<file path="config.mk">
export PLATFORM = ihp-sg13g2
export DESIGN_NAME = stage_one_fetch
export DESIGN_NICKNAME = d
export VERILOG_FILES = /design/src/rtl/musa_pkg.sv /design/src/rtl/pc_reg.sv /design/src/rtl/stage_one_fetch.sv
export SDC_FILE = /design/constraint.sdc
export NUM_CORES = 1
export LEC_CHECK = 0
export BUFFER_PORTS_ARGS = -buffer_cell sg13g2_buf_1
export CAP_MARGIN = 20
export CORE_UTILIZATION = 40
export CTS_CLUSTER_SIZE = 4
export DETAILED_ROUTE_END_ITERATION = 10
export PLACE_DENSITY = 0.66
export SETUP_SLACK_MARGIN = 0.2
export SYNTH_ARGS = -nofsm -noshare
export SYNTH_HDL_FRONTEND = slang
export SYNTH_SLANG_ARGS = --single-unit
</file>
<file path="constraint.sdc">
create_clock -name clk -period 2.6 [get_ports clk]
set_input_delay 0.26 -clock clk [delete_from_list [all_inputs] [get_ports clk]]
set_output_delay 0.26 -clock clk [all_outputs]
set_load 0.05 [all_outputs]
</file>
<file path="src/rtl/musa_pkg.sv">
// Shared fetch-stage definitions: FSM encoding, next-PC selects and reset defaults.
package musa_pkg;

  typedef enum logic [1:0] {
    IDLE  = 2'd0,
    FETCH = 2'd1,
    STALL = 2'd2
  } fetch_state_t;

  typedef enum logic [1:0] {
    PC_HOLD   = 2'd0,
    PC_INC    = 2'd1,
    PC_JUMP   = 2'd2,
    PC_BRANCH = 2'd3
  } pc_sel_t;

  localparam logic [31:0] DEFAULT_RESET_PC = 32'h0000_0000;
  localparam logic [31:0] DEFAULT_NOP_WORD = 32'h0000_0000;

  // Redirect targets are word addresses; stray low bits from ID are dropped.
  function automatic logic [31:0] word_align(input logic [31:0] addr);
    return addr & ~32'd3;
  endfunction

endpackage

</file>
<file path="src/rtl/pc_reg.sv">
// Program counter with next-PC select: hold, sequential +4, jump or branch target.
module pc_reg
  import musa_pkg::*;
#(
  parameter logic [31:0] RESET_PC = DEFAULT_RESET_PC
) (
  input  logic        clk,
  input  logic        rst,
  input  pc_sel_t     sel,
  input  logic [31:0] jump_target,
  input  logic [31:0] branch_target,
  output logic [31:0] pc,
  output logic [31:0] pc_inc
);

  // 32-bit add wraps naturally from FFFF_FFFC to 0000_0000.
  assign pc_inc = pc + 32'd4;

  always_ff @(posedge clk or negedge rst) begin
    if (!rst) begin
      pc <= RESET_PC;
    end else begin
      unique case (sel)
        PC_HOLD:   pc <= pc;
        PC_INC:    pc <= pc_inc;
        PC_JUMP:   pc <= word_align(jump_target);
        PC_BRANCH: pc <= word_align(branch_target);
      endcase
    end
  end

endmodule

</file>
<file path="src/rtl/stage_one_fetch.sv">
// Instruction fetch stage: request FSM, PC select and the IF/ID pipeline register.
module stage_one_fetch
  import musa_pkg::*;
#(
  parameter logic [31:0] RESET_PC = DEFAULT_RESET_PC,
  parameter logic [31:0] NOP_WORD = DEFAULT_NOP_WORD
) (
  input  logic        clk,
  input  logic        rst,
  input  logic        pc_write,
  input  logic        branch_taken,
  input  logic [31:0] branch_target,
  input  logic        jump,
  input  logic [31:0] jump_target,
  output logic        imem_req,
  output logic [31:0] imem_addr,
  input  logic        imem_ready,
  input  logic [31:0] imem_rdata,
  output logic [31:0] instruction,
  output logic [31:0] pc_plus4,
  output logic        if_valid,
  output logic [31:0] fetch_count
);

  fetch_state_t state;
  pc_sel_t      pc_sel;
  logic [31:0]  pc;
  logic [31:0]  pc_inc;
  logic         redirect;
  logic         deliver;

  // Redirects only matter while the pipeline advances; a stalled ID re-presents them.
  assign redirect = pc_write && (jump || branch_taken) && (state != STALL);
  assign deliver  = (state == FETCH) && pc_write && imem_ready && !redirect;

  always_comb begin
    pc_sel = PC_HOLD;
    if (redirect) begin
      pc_sel = jump ? PC_JUMP : PC_BRANCH;
    end else if (deliver) begin
      pc_sel = PC_INC;
    end
  end

  pc_reg #(
    .RESET_PC(RESET_PC)
  ) u_pc_reg (
    .clk          (clk),
    .rst          (rst),
    .sel          (pc_sel),
    .jump_target  (jump_target),
    .branch_target(branch_target),
    .pc           (pc),
    .pc_inc       (pc_inc)
  );

  assign imem_addr = pc;

  // FSM and IF/ID register; imem_req is registered alongside the next state.
  always_ff @(posedge clk or negedge rst) begin
    if (!rst) begin
      state       <= IDLE;
      imem_req    <= 1'b0;
      instruction <= NOP_WORD;
      pc_plus4    <= 32'd0;
      if_valid    <= 1'b0;
      fetch_count <= 32'd0;
    end else begin
      unique case (state)
        IDLE: begin
          state       <= FETCH;
          imem_req    <= 1'b1;
          instruction <= NOP_WORD;
          if_valid    <= 1'b0;
        end
        FETCH: begin
          if (!pc_write) begin
            state    <= STALL;
            imem_req <= 1'b0;
          end else begin
            imem_req <= 1'b1;
            if (deliver) begin
              instruction <= imem_rdata;
              pc_plus4    <= pc_inc;
              if_valid    <= 1'b1;
              fetch_count <= fetch_count + 32'd1;
            end else begin
              // Redirect squash or memory not ready: insert a bubble.
              instruction <= NOP_WORD;
              if_valid    <= 1'b0;
            end
          end
        end
        STALL: begin
          if (pc_write) begin
            state    <= FETCH;
            imem_req <= 1'b1;
          end
        end
        default: begin
          state    <= IDLE;
          imem_req <= 1'b0;
        end
      endcase
    end
  end

endmodule

</file>
==> out/results.tsv, run 1 <==
metric	value	unit
synthesis.area	11700	um^2
viasPerCell	6.01	
layoutNonFillerInstCount	966	
rr_endpoint	pc_plus4[23]	
postLayoutCellArea	14900	um^2
min-delay-start	branch_target[13]	
drt_iter0_drc	256	
ys_types	29	
r2r_start	u_pc_reg.pc[11]	
cts_buffers	49	
overflow	0	
via_count_of_the_first_global_routing_pass	6110	
io_pins	232	
die_h	206	um
gp_congestion	0.581	
post_synth_xor_area_fraction	7.55	%
final_critical_path_setup_slack	0.667	ns
dieArea	42500	um^2
grt_pass1_wl	42500	um
grt_max_degree	17	
fill_cells	1634	
p_sw_share	28.9	%
clock_sink_count	128	
synth_top_flop_cell	dfrbpq_1	
antenna_found_initial	0	
std_cell_rows	44	
worst_skew_pair.late_latency	0.36	ns
worst_path_largest_cell_delay	0.39	ns
data_required_time_of_the_worst_path	2.83	ns
crit_arrival	2.16	ns
min_period_over_period	74.3	%
antenna-diode-count	0	
seq_area_frac_synth	53.5	%
fin_tns_setup	0	ns
slew_at_the_pin_closest_to_its_max_slew_limit	0.436	ns
finalClockSkew	0.00477	ns
share_seq_of_total_power	45.3	%
ir_worst_vdd	4980	uV
post_synth_and_or_nand_nor_area_fraction	17.2	%
synth-compound-area-share	15.0	%
route.vias.total	5802	
path_cells	nand4_1 -> nor4_2 -> buf_1 -> buf_1 -> nand4_1 -> xnor2_1 -> o21ai_1	
placeableCoreArea	28400	um^2
metal4WireLength	744	um
timing.critical_path.to_type	register	
cts-htree-levels	5	
worst-r2r-cell-count	7	
metal2Wirelength	14500	um
slew-limit-headroom	82.6	%
dp.final_hpwl	22400	um
chipWidth	206	um
yosysWarningCount	1	
dr_wl_metal3	12700	um
fmax	517	MHz
place_worst_setup_slack	0.692	ns
max_fanout_violation_count	1	
comb_power_share	22.1	%
syn-instance-count	680	
maxCapViolations	0	
rsz0062_at_grt	no	
final-hold-violation-count	0	
cellLeakagePower	0.927	uW
cts_tree	built	
final_routed_wirelength_across_all_metal_layers	28000	um
clockBufferDepth	3	
critPathKind	register to register	
postCtsHoldBufs	0	
post-route-drc-count	0	
clkSlewWorstSetupHoldPaths	0.02	ns
wl_per_cell	29.0	um
result_of_the_run	finished, violations left	
nNetsFinal	1070	
placed_area	13400	um^2
p_sw	2250	uW
crit_slowest_cell	nor4_2	
portion_of_total_power_attributed_to_the_clock_network	32.6	%
largest_fanout_on_the_critical_path	8	
min_delay_worst_endpoint	u_pc_reg.pc[13]	
start_util	41.3	%
detail-route-antenna-nets	0	
tapcell.inserted	0	
drive_above_1_share	5.49	%
register_bit_total_from_synthesis	128	
synth_comb_area_leader	simple AND/OR/NAND/NOR gates	
globalRouteTotalUtil	8.73	%
maxSlewViolCount	0	
timing.final.crit_period	1.93	ns
worstHoldPathType	input pin to register	
port_buffers	223	
min_path_cells	3	
post-place-cells	917	
r2r_setup_slack	0.67	ns
internal_power	5530	uW
yosys-mux-area-fraction	0	%
p_per_area	522	nW/um^2
failed_checks	fanout limit	
design_power_total	7780	uW
clk_root_buffer_cell	buf_8	
crit_path_start_kind	register	
cts_setup_buffers	0	
firstDrtPassIters	4	
top_regs	fetch_count: 32 flops, instruction: 32 flops	
syn_avg_cell_area	17.3	um^2
setup_viol_count_final	0	
area_growth_syn_to_layout	27.1	%
cts_resized	0	
-- how the worst max path moves through the flow --
stage	from	to	slack, ns	cells past startpoint
floorplan	u_pc_reg.pc[9]	u_pc_reg.pc[25]	1.0	7
global placement	u_pc_reg.pc[11]	u_pc_reg.pc[23]	0.73	7
detailed placement	u_pc_reg.pc[11]	pc_plus4[23]	0.69	7
CTS	u_pc_reg.pc[11]	u_pc_reg.pc[23]	0.67	7
global route	u_pc_reg.pc[11]	pc_plus4[23]	0.50	7
finish	u_pc_reg.pc[11]	pc_plus4[23]	0.67	7
-- power by group through the flow --
stage                     registers, uW  clock network (uW)  logic [uW]
after detailed placement           3540                   0        1740
final                              3520                2540        1720
after CTS                          3520                2570        1740
after global routing               3570                2670        1860
after floorplan                    4160                   0         595
after global placement             3530                   0        1720
-- metrics by stage --
stage	utilization, %	hold slack [ns]
floorplan	-	0.357
global placement	47.2	0.267
detailed placement	47.2	0.270
CTS	52.4	0.0466
global route	52.4	0.0549
finish	52.4	0.0712
-- cells by family after synthesis --
group | Yosys count
buffers and inverters | 115
XOR/XNOR | 61
AND/OR/NAND/NOR | 215
AO/OA/AOI/OAI | 160
other | 1
flip-flops | 128
-- per-layer routing --
metal	share of wire, %	track usage, %	vias up
Metal1	-	-	3047
Metal2	52	21.1	2654
Metal3	45	14.3	99
Metal4	2.7	0.292	2
Metal5	0.025	0	-
-- cell usage in the layout, fill, tap and decap left out, types with 5 or more instances in the layout --
master	instances
buf_1	293
dfrbpq_1	128
nand2_1	71
a22oi_1	55
inv_1	54
xnor2_1	49
o21ai_1	49
buf_8	33
nand3_1	26
a21o_1	23
a221oi_1	23
nand4_1	20
nor2_1	19
nand3b_1	18
buf_16	16
xor2_1	12
and2_1	12
and4_1	12
nand2b_1	10
a21oi_1	10
nor3_1	9
and3_1	6
nor2b_1	5
-- critical path: cells and delay by family (launching register included) --
kind,cells,cell delay [ns]
and+or+nand+nor,3,0.90
AOI/OAI and AO/OA,1,0.09
buffers and inverters,2,0.40
DFF,1,0.25
xor gates and xnor gates,1,0.15
-- Yosys cell counts (5+ instances only) --
master    number  area (um^2)
xnor2_1       49          711
nand3b_1      18          229
a21o_1        23          292
a22oi_1       55          597
nand4_1       20          218
nor3_1         9         81.6
nor2b_1        5         45.4
o21ai_1       49          445
buf_2          7         63.5
inv_1         54          294
nand2_1       71          515
nor2_1        19          138
a21oi_1       10         90.7
nand2b_1      10         90.7
and4_1        12          174
buf_1         51          370
and2_1        12          109
and3_1         6         76.2
xor2_1        12          174
a221oi_1      23          334
nand3_1       26          236
dfrbpq_1     128         6270
-- cell type report --
class	count	area (um^2)	share of cell area, %
flip-flops and latches	128	6270	42.1
clock buffers	49	1500	10.1
repair buffers	295	2140	14.4
tie cells	4	29.0	0.195
multi-input cells	436	4660	31.3
inverters	54	294	1.97
(Power assumes the default switching activity.)
==> run 2: changes to the inputs <==
--- a/config.mk
+++ b/config.mk
@@ -5,12 +5,13 @@
 export SDC_FILE = /design/constraint.sdc
 export NUM_CORES = 1
 export LEC_CHECK = 0
+export ABC_AREA = 1
 export BUFFER_PORTS_ARGS = -buffer_cell sg13g2_buf_1
 export CAP_MARGIN = 20
 export CORE_UTILIZATION = 40
 export CTS_CLUSTER_SIZE = 4
 export DETAILED_ROUTE_END_ITERATION = 10
-export PLACE_DENSITY = 0.66
+export PLACE_DENSITY = 0.67
 export SETUP_SLACK_MARGIN = 0.2
 export SYNTH_ARGS = -nofsm -noshare
 export SYNTH_HDL_FRONTEND = slang
==> constraint.sdc (replaced) <==
create_clock -name clk -period 1.8 [get_ports clk]
set_input_delay 0.18 -clock clk [delete_from_list [all_inputs] [get_ports clk]]
set_output_delay 0.18 -clock clk [all_outputs]
set_load 0.05 [all_outputs]
==> out/results.tsv, run 2 <==
metric	value	unit	change
timing.critical_path.to_type	register		
worstHoldPathType	input pin to register		
antenna_found_initial	0		unchanged
p_per_area	747	nW/um^2	+43%
seq_area_frac_synth	58.8	%	+5.4 points
placed_area	13100	um^2	-2.3%
layout.cells.most_common_list	buf_1 (373), inv_1 (122), dfrbpq_1 (115)		
synth_top_flop_cell	dfrbpq_1		
clk_root_buffer_cell	buf_8		
syn-instance-count	639		-6.0%
std_cell_rows	42		-4.5%
fin_worst_hold_slack	0.0373	ns	-0.0339 ns
post_synth_and_or_nand_nor_area_fraction	14.5	%	-2.7 points
yosys.area.top_type	dfrbpq_1		
start_util	41.3	%	about the same
result_of_the_run	finished, violations left		
io_pins	232		unchanged
ys_types	26		-10%
final_common_cell	buf_1		
synth.area.top_cells	dfrbpq_1 (59%), inv_1 (6.5%), nand2_1 (5.7%)		
finalClockSkew	0.00540	ns	+0.000622 ns
dr_wl_metal3	12300	um	-3.3%
crit_path_end	fetch_count[7]		
crit_path_start_kind	register		
drt_iter0_drc	344		+34%
rsz0062_at_grt	yes		
crit_arrival	2.37	ns	+0.21 ns
slew-limit-headroom	89.0	%	+6.4 points
globalRouteTotalUtil	9.44	%	+0.70 points
dp.final_hpwl	21100	um	-5.9%
failed_checks	fanout limit, setup timing		
placeableCoreArea	25800	um^2	-9.1%
post_synth_xor_area_fraction	3.95	%	-3.6 points
largest_fanout_on_the_critical_path	3		-5
yosys-mux-area-fraction	0	%	unchanged
min_period_over_period	118	%	+44 points
setup_viol_count_final	54		+54
cellLeakagePower	0.730	uW	-21%
grt_pass1_wl	42400	um	-0.10%
min_path_cells	3		unchanged
wl_per_cell	25.9	um	-11%
yosysWarningCount	1		unchanged
final_routed_wirelength_across_all_metal_layers	28900	um	+3.1%
syn_avg_cell_area	16.7	um^2	-3.3%
worst-r2r-cell-count	26		+19
cts-htree-levels	5		unchanged
critical_path.startpoint	state[0]		
clkSlewWorstSetupHoldPaths	0.02	ns	about the same
clock_sink_count	128		unchanged
detail-route-antenna-nets	0		unchanged
synthesis.area	10700	um^2	-9.1%
grt_max_degree	17		unchanged
post-route-drc-count	0		unchanged
firstDrtPassIters	5		+1
worst_skew_pair.late_latency	0.37	ns	about the same
clockBufferDepth	3		unchanged
drive_above_1_share	15.9	%	+10 points
maxCapViolations	0		unchanged
dieArea	39300	um^2	-7.6%
chipWidth	198	um	-3.9%
register_bit_total_from_synthesis	128		unchanged
maxSlewViolCount	0		unchanged
data_required_time_of_the_worst_path	2.04	ns	-0.79 ns
fmax	470	MHz	-9.2%
r2r_setup_slack	-0.33	ns	-1.00 ns
timing.final.crit_period	2.13	ns	+0.196 ns
rr_endpoint	fetch_count[7]		
metal2Wirelength	15500	um	+6.8%
via_count_of_the_first_global_routing_pass	6209		+1.6%
final_critical_path_setup_slack	-0.329	ns	-0.996 ns
viasPerCell	5.37		-11%
r2r_start	state[0]		
die_h	198	um	-3.9%
cts_tree	built		
design_power_total	12000	uW	+55%
route.vias.total	5990		+3.2%
area_growth_syn_to_layout	51.3	%	
ir_worst_vdd	14200	uV	+190%
synthDominantCellAreaShare	58.8	%	+5.4 points
synthTopCellsByCount	dfrbpq_1 (128), inv_1 (128), nand2_1 (83), o21ai_1 (63), nand3_1 (35)		
antenna-diode-count	0		unchanged
top_regs	fetch_count: 32 flops, instruction: 32 flops		
synth_comb_area_leader	simple AND/OR/NAND/NOR gates		
port_buffers	223		unchanged
max_fanout_violation_count	1		unchanged
slew_at_the_pin_closest_to_its_max_slew_limit	0.276	ns	-0.160 ns
gp_congestion	0.550		-5.4%
synth-compound-area-share	13.8	%	-1.2 points
cts_buffers	49		unchanged
nNetsFinal	1218		+14%
metal4WireLength	1050	um	+41%
fin_tns_setup	-12.25	ns	-12.25 ns
final-hold-violation-count	0		unchanged
tapcell.inserted	0		unchanged
postLayoutCellArea	16100	um^2	+8.2%
overflow	0		unchanged
critPathKind	register to register		
run 2: cell count changes in the layout (fill, tap and decap cells not counted), moves of 12 or more:
cell,delta
dfrbpq_2,+13
buf_1,+80
inv_1,+68
and4_1,-12
buf_2,+31
dfrbpq_1,-13
o21ai_1,+14
xnor2_1,-26
nand2_2,+22
dlygate4sd3_1,+33
nand3b_1,-18
buf_8,+13
a22oi_1,-25
a21o_1,-20
run 2: how the worst min path moves through the flow:
stage | startpoint | end | slack, ns
finish | branch_target[6] | u_pc_reg.pc[6] | 0.04
global route | branch_target[6] | u_pc_reg.pc[6] | 0.01
CTS | branch_target[6] | u_pc_reg.pc[6] | 0.004
detailed placement | fetch_count[31] | fetch_count[31] | 0.28
global placement | fetch_count[31] | fetch_count[31] | 0.27
floorplan | pc_write | state[1] | 0.23
run 2: metrics by stage:
step | setup slack [ns] | utilization (%) | cells
after floorplan | -0.309 | - | 642
after global placement | -0.222 | 50.7 | 963
after detailed placement | -0.262 | 50.7 | 963
after CTS | -0.214 | 59.8 | 1077
after global routing | -0.539 | 62.4 | 1116
final | -0.329 | 62.4 | 1116
run 2: worst max-delay path, stage by stage (launching register included):
cell      delay [ns]
dfrbpq_2        0.19
inv_4           0.03
nand2_2         0.05
nand2_2         0.05
nor2b_2         0.04
nor2_2          0.06
nand3_1         0.15
nor3_2          0.14
nand2_2         0.07
nor2b_2         0.08
nand2_2         0.08
nor2_2          0.08
buf_2           0.08
buf_2           0.07
buf_2           0.07
buf_2           0.07
buf_2           0.07
buf_2           0.06
buf_2           0.07
buf_8           0.07
buf_8           0.06
buf_8           0.06
buf_8           0.06
buf_8           0.06
buf_8           0.06
nand2_2         0.04
xnor2_1         0.08
run 2: report_power, final:
part	total [uW]	switching [uW]	internal [uW]
Clock	3700	1060	2640
Sequential	5170	276	4900
Combinational	3170	2330	848
run 2: per-layer routing:
layer	track usage (%)	up-vias	share of wire, %
Metal5	0	-	0.0035
Metal4	0.271	2	3.6
Metal3	14.8	138	43
Metal2	23.6	2689	54
Metal1	-	3161	-
run 2: logic make-up after synthesis:
logic type	after synthesis
compound gates	139
xor+xnor	29
other cells	1
flops	128
buf+inv	161
simple gates	181
run 2: area by class of cell:
cell class,instances,area (um^2)
fill,1326,9700
clock buffer,51,1520
tie,4,29.0
inverter,130,729
multi-input combinational,349,3630
timing repair buffer,454,3930
sequential,128,6290
run 2: repair_timing:
| action | CTS | global route |
|---|---|---|
| endpoints found under the setup margin | 61 | 89 |
| hold endpoints to repair | 32 | 1 |
| pin swaps | 9 | 27 |
| resized for setup | 26 | 80 |
| setup buffers | 31 | 38 |
| hold buffers | 32 | 1 |
==> run 3: changes to the inputs <==
--- a/config.mk
+++ b/config.mk
@@ -12,6 +12,7 @@
 export CTS_CLUSTER_SIZE = 4
 export DETAILED_ROUTE_END_ITERATION = 10
 export PLACE_DENSITY = 0.67
+export RECOVER_POWER = 25
 export SETUP_SLACK_MARGIN = 0.2
 export SYNTH_ARGS = -nofsm -noshare
 export SYNTH_HDL_FRONTEND = slang
==> out/results.tsv, run 3 (same netlist as run 2, synthesis figures left out) <==
metric	value	unit	change
dieArea	39300	um^2	unchanged
std_cell_rows	42		unchanged
min_period_over_period	118	%	about the same
clkSlewWorstSetupHoldPaths	0.02	ns	about the same
layout.cells.most_common_list	buf_1 (375), inv_1 (122), dfrbpq_1 (115)		
ir_worst_vdd	14200	uV	about the same
postLayoutCoreUtil	62.4	%	about the same
dr_wl_metal3	12300	um	+0.15%
metal4WireLength	1090	um	+3.4%
min-delay-start	branch_target[4]		
global_route.usage.metal4	0.271	%	unchanged
nNetsFinal	1218		unchanged
clock_sink_count	128		unchanged
failed_checks	fanout limit, setup timing		
grt_max_degree	17		unchanged
port_buffers	223		unchanged
fmax	470	MHz	about the same
largest_fanout_on_the_critical_path	3		unchanged
grt-busiest-layer	Metal2		
setup_viol_count_final	54		unchanged
start_util	41.3	%	unchanged
global_route.usage.metal3	14.8	%	unchanged
wl_per_cell	25.9	um	about the same
max_fanout_violation_count	1		unchanged
dp.final_hpwl	21100	um	unchanged
clockBufferDepth	3		unchanged
worst_skew_pair.late_latency	0.37	ns	about the same
drt_iter0_drc	339		-1.5%
firstDrtPassIters	5		unchanged
r2r_start	state[0]		
place_worst_setup_slack	-0.262	ns	unchanged
placed_area	13100	um^2	unchanged
detail-route-antenna-nets	0		unchanged
io_pins	232		unchanged
final-seq-area	6290	um^2	unchanged
crit_buf_inv	14		unchanged
crit_arrival	2.37	ns	about the same
fill_cells	1328		+0.15%
gp_congestion	0.550		unchanged
tapcell.inserted	0		unchanged
maxCapViolations	0		unchanged
final_common_cell	buf_1		
overflow	0		unchanged
cpLargestDelayFamily	buffers and inverters		
cts_buffers	49		unchanged
grt_pass1_wl	42400	um	unchanged
route.vias.total	6008		+0.30%
antenna_found_initial	0		unchanged
cts-htree-levels	5		unchanged
slew-limit-headroom	89.0	%	about the same
postLayoutCellArea	16100	um^2	about the same
cellLeakagePower	0.730	uW	about the same
maxSlewViolCount	0		unchanged
finalClockSkew	0.00444	ns	-0.000956 ns
result_of_the_run	finished, violations left		
placeableCoreArea	25800	um^2	unchanged
clk_root_buffer_cell	buf_8		
globalRouteTotalUtil	9.44	%	unchanged
p_per_area	747	nW/um^2	about the same
critPathKind	register to register		
multi_input_comb_area	3630	um^2	unchanged
viasPerCell	5.38		+0.30%
rsz0062_at_grt	yes		
cts_tree	built		
die_h	198	um	unchanged
timing.critical_path.mode_cell	buf_2		
critical_path.startpoint	state[0]		
timing.critical_path.to_type	register		
top_regs	fetch_count: 32 flops, instruction: 32 flops		
worst_path_largest_cell_delay	0.19	ns	about the same
slew_at_the_pin_closest_to_its_max_slew_limit	0.276	ns	-0.000245 ns
data_required_time_of_the_worst_path	2.04	ns	about the same
crit_path_start_kind	register		
drive_above_1_share	15.8	%	-0.18 points
antenna-diode-count	0		unchanged
post-route-drc-count	0		unchanged
final_critical_path_setup_slack	-0.328	ns	+0.000864 ns
final-hold-violation-count	0		unchanged
worstHoldPathType	input pin to register		
area_growth_syn_to_layout	51.3	%	about the same
crit_slowest_cell	dfrbpq_2		
final_routed_wirelength_across_all_metal_layers	28900	um	about the same
via_count_of_the_first_global_routing_pass	6209		unchanged
gr-usage-metal2	23.6	%	unchanged
timing.final.crit_period	2.13	ns	-0.000864 ns
metal2Wirelength	15400	um	-0.52%
chipWidth	198	um	unchanged
[run 3: cell count changes in the layout (fill, tap and decap cells not counted)]
cell	change
buf_1	+2
buf_2	-2
[run 3: metrics by stage]
stage | std cells | hold slack [ns] | setup TNS [ns] | power (uW)
5_1_grt | 1116 | 0.0115 | -22.91 | 12500
4_1_cts | 1077 | 0.00424 | -3.83 | 12000
3_3_place_gp | 963 | 0.265 | -2.55 | 8140
6_report | 1116 | 0.0369 | -12.44 | 12000
2_1_floorplan | 642 | 0.233 | -4.16 | 7210
3_5_place_dp | 963 | 0.276 | -3.83 | 8180
[run 3: power breakdown]
part           total (uW)  switching, uW  internal [uW]
clock network        3700           1060           2640
registers            5170            275           4900
logic                3170           2320            847
[run 3: timing repair]
item,4_1_cts,5_1_grt
setup endpoints to repair,61,89
setup buffers,31,38
hold buffers,32,1
endpoints found under the hold margin,32,1
gates resized for setup,26,80
pin swaps,9,27
[run 3: worst reg2reg max path, delay by kind of cell (launching register included)]
kind,cells,stage delay [ns]
xor+xnor,1,0.08
buf+inv,14,0.89
flops,1,0.19
simple gates,11,0.84
[run 3: routing by layer]
metal	up-vias	share of wire (%)
Metal1	3161	-
Metal5	-	0
Metal4	0	3.8
Metal3	145	43
Metal2	2702	54
[run 3: layout make-up]
| type | count | area share (%) |
|---|---|---|
| Clock buffer | 51 | 9.42 |
| Multi-Input combinational cell | 349 | 22.5 |
| Tie cell | 4 | 0.180 |
| Sequential cell | 128 | 39.0 |
| Timing Repair Buffer | 454 | 24.3 |
| Inverter | 130 | 4.52 |
[run 3: final timing paths]
path	end	slack, ns	depth (start not counted)
worst max-delay path	fetch_count[7]	-0.33	26
worst min-delay path	u_pc_reg.pc[4]	0.04	3
worst max register to register	fetch_count[7]	-0.33	26
worst min register to register	fetch_count[31]	0.28	1
max in group asynchronous	instruction[29]	1.00	4
min in group asynchronous	instruction[12]	0.36	2
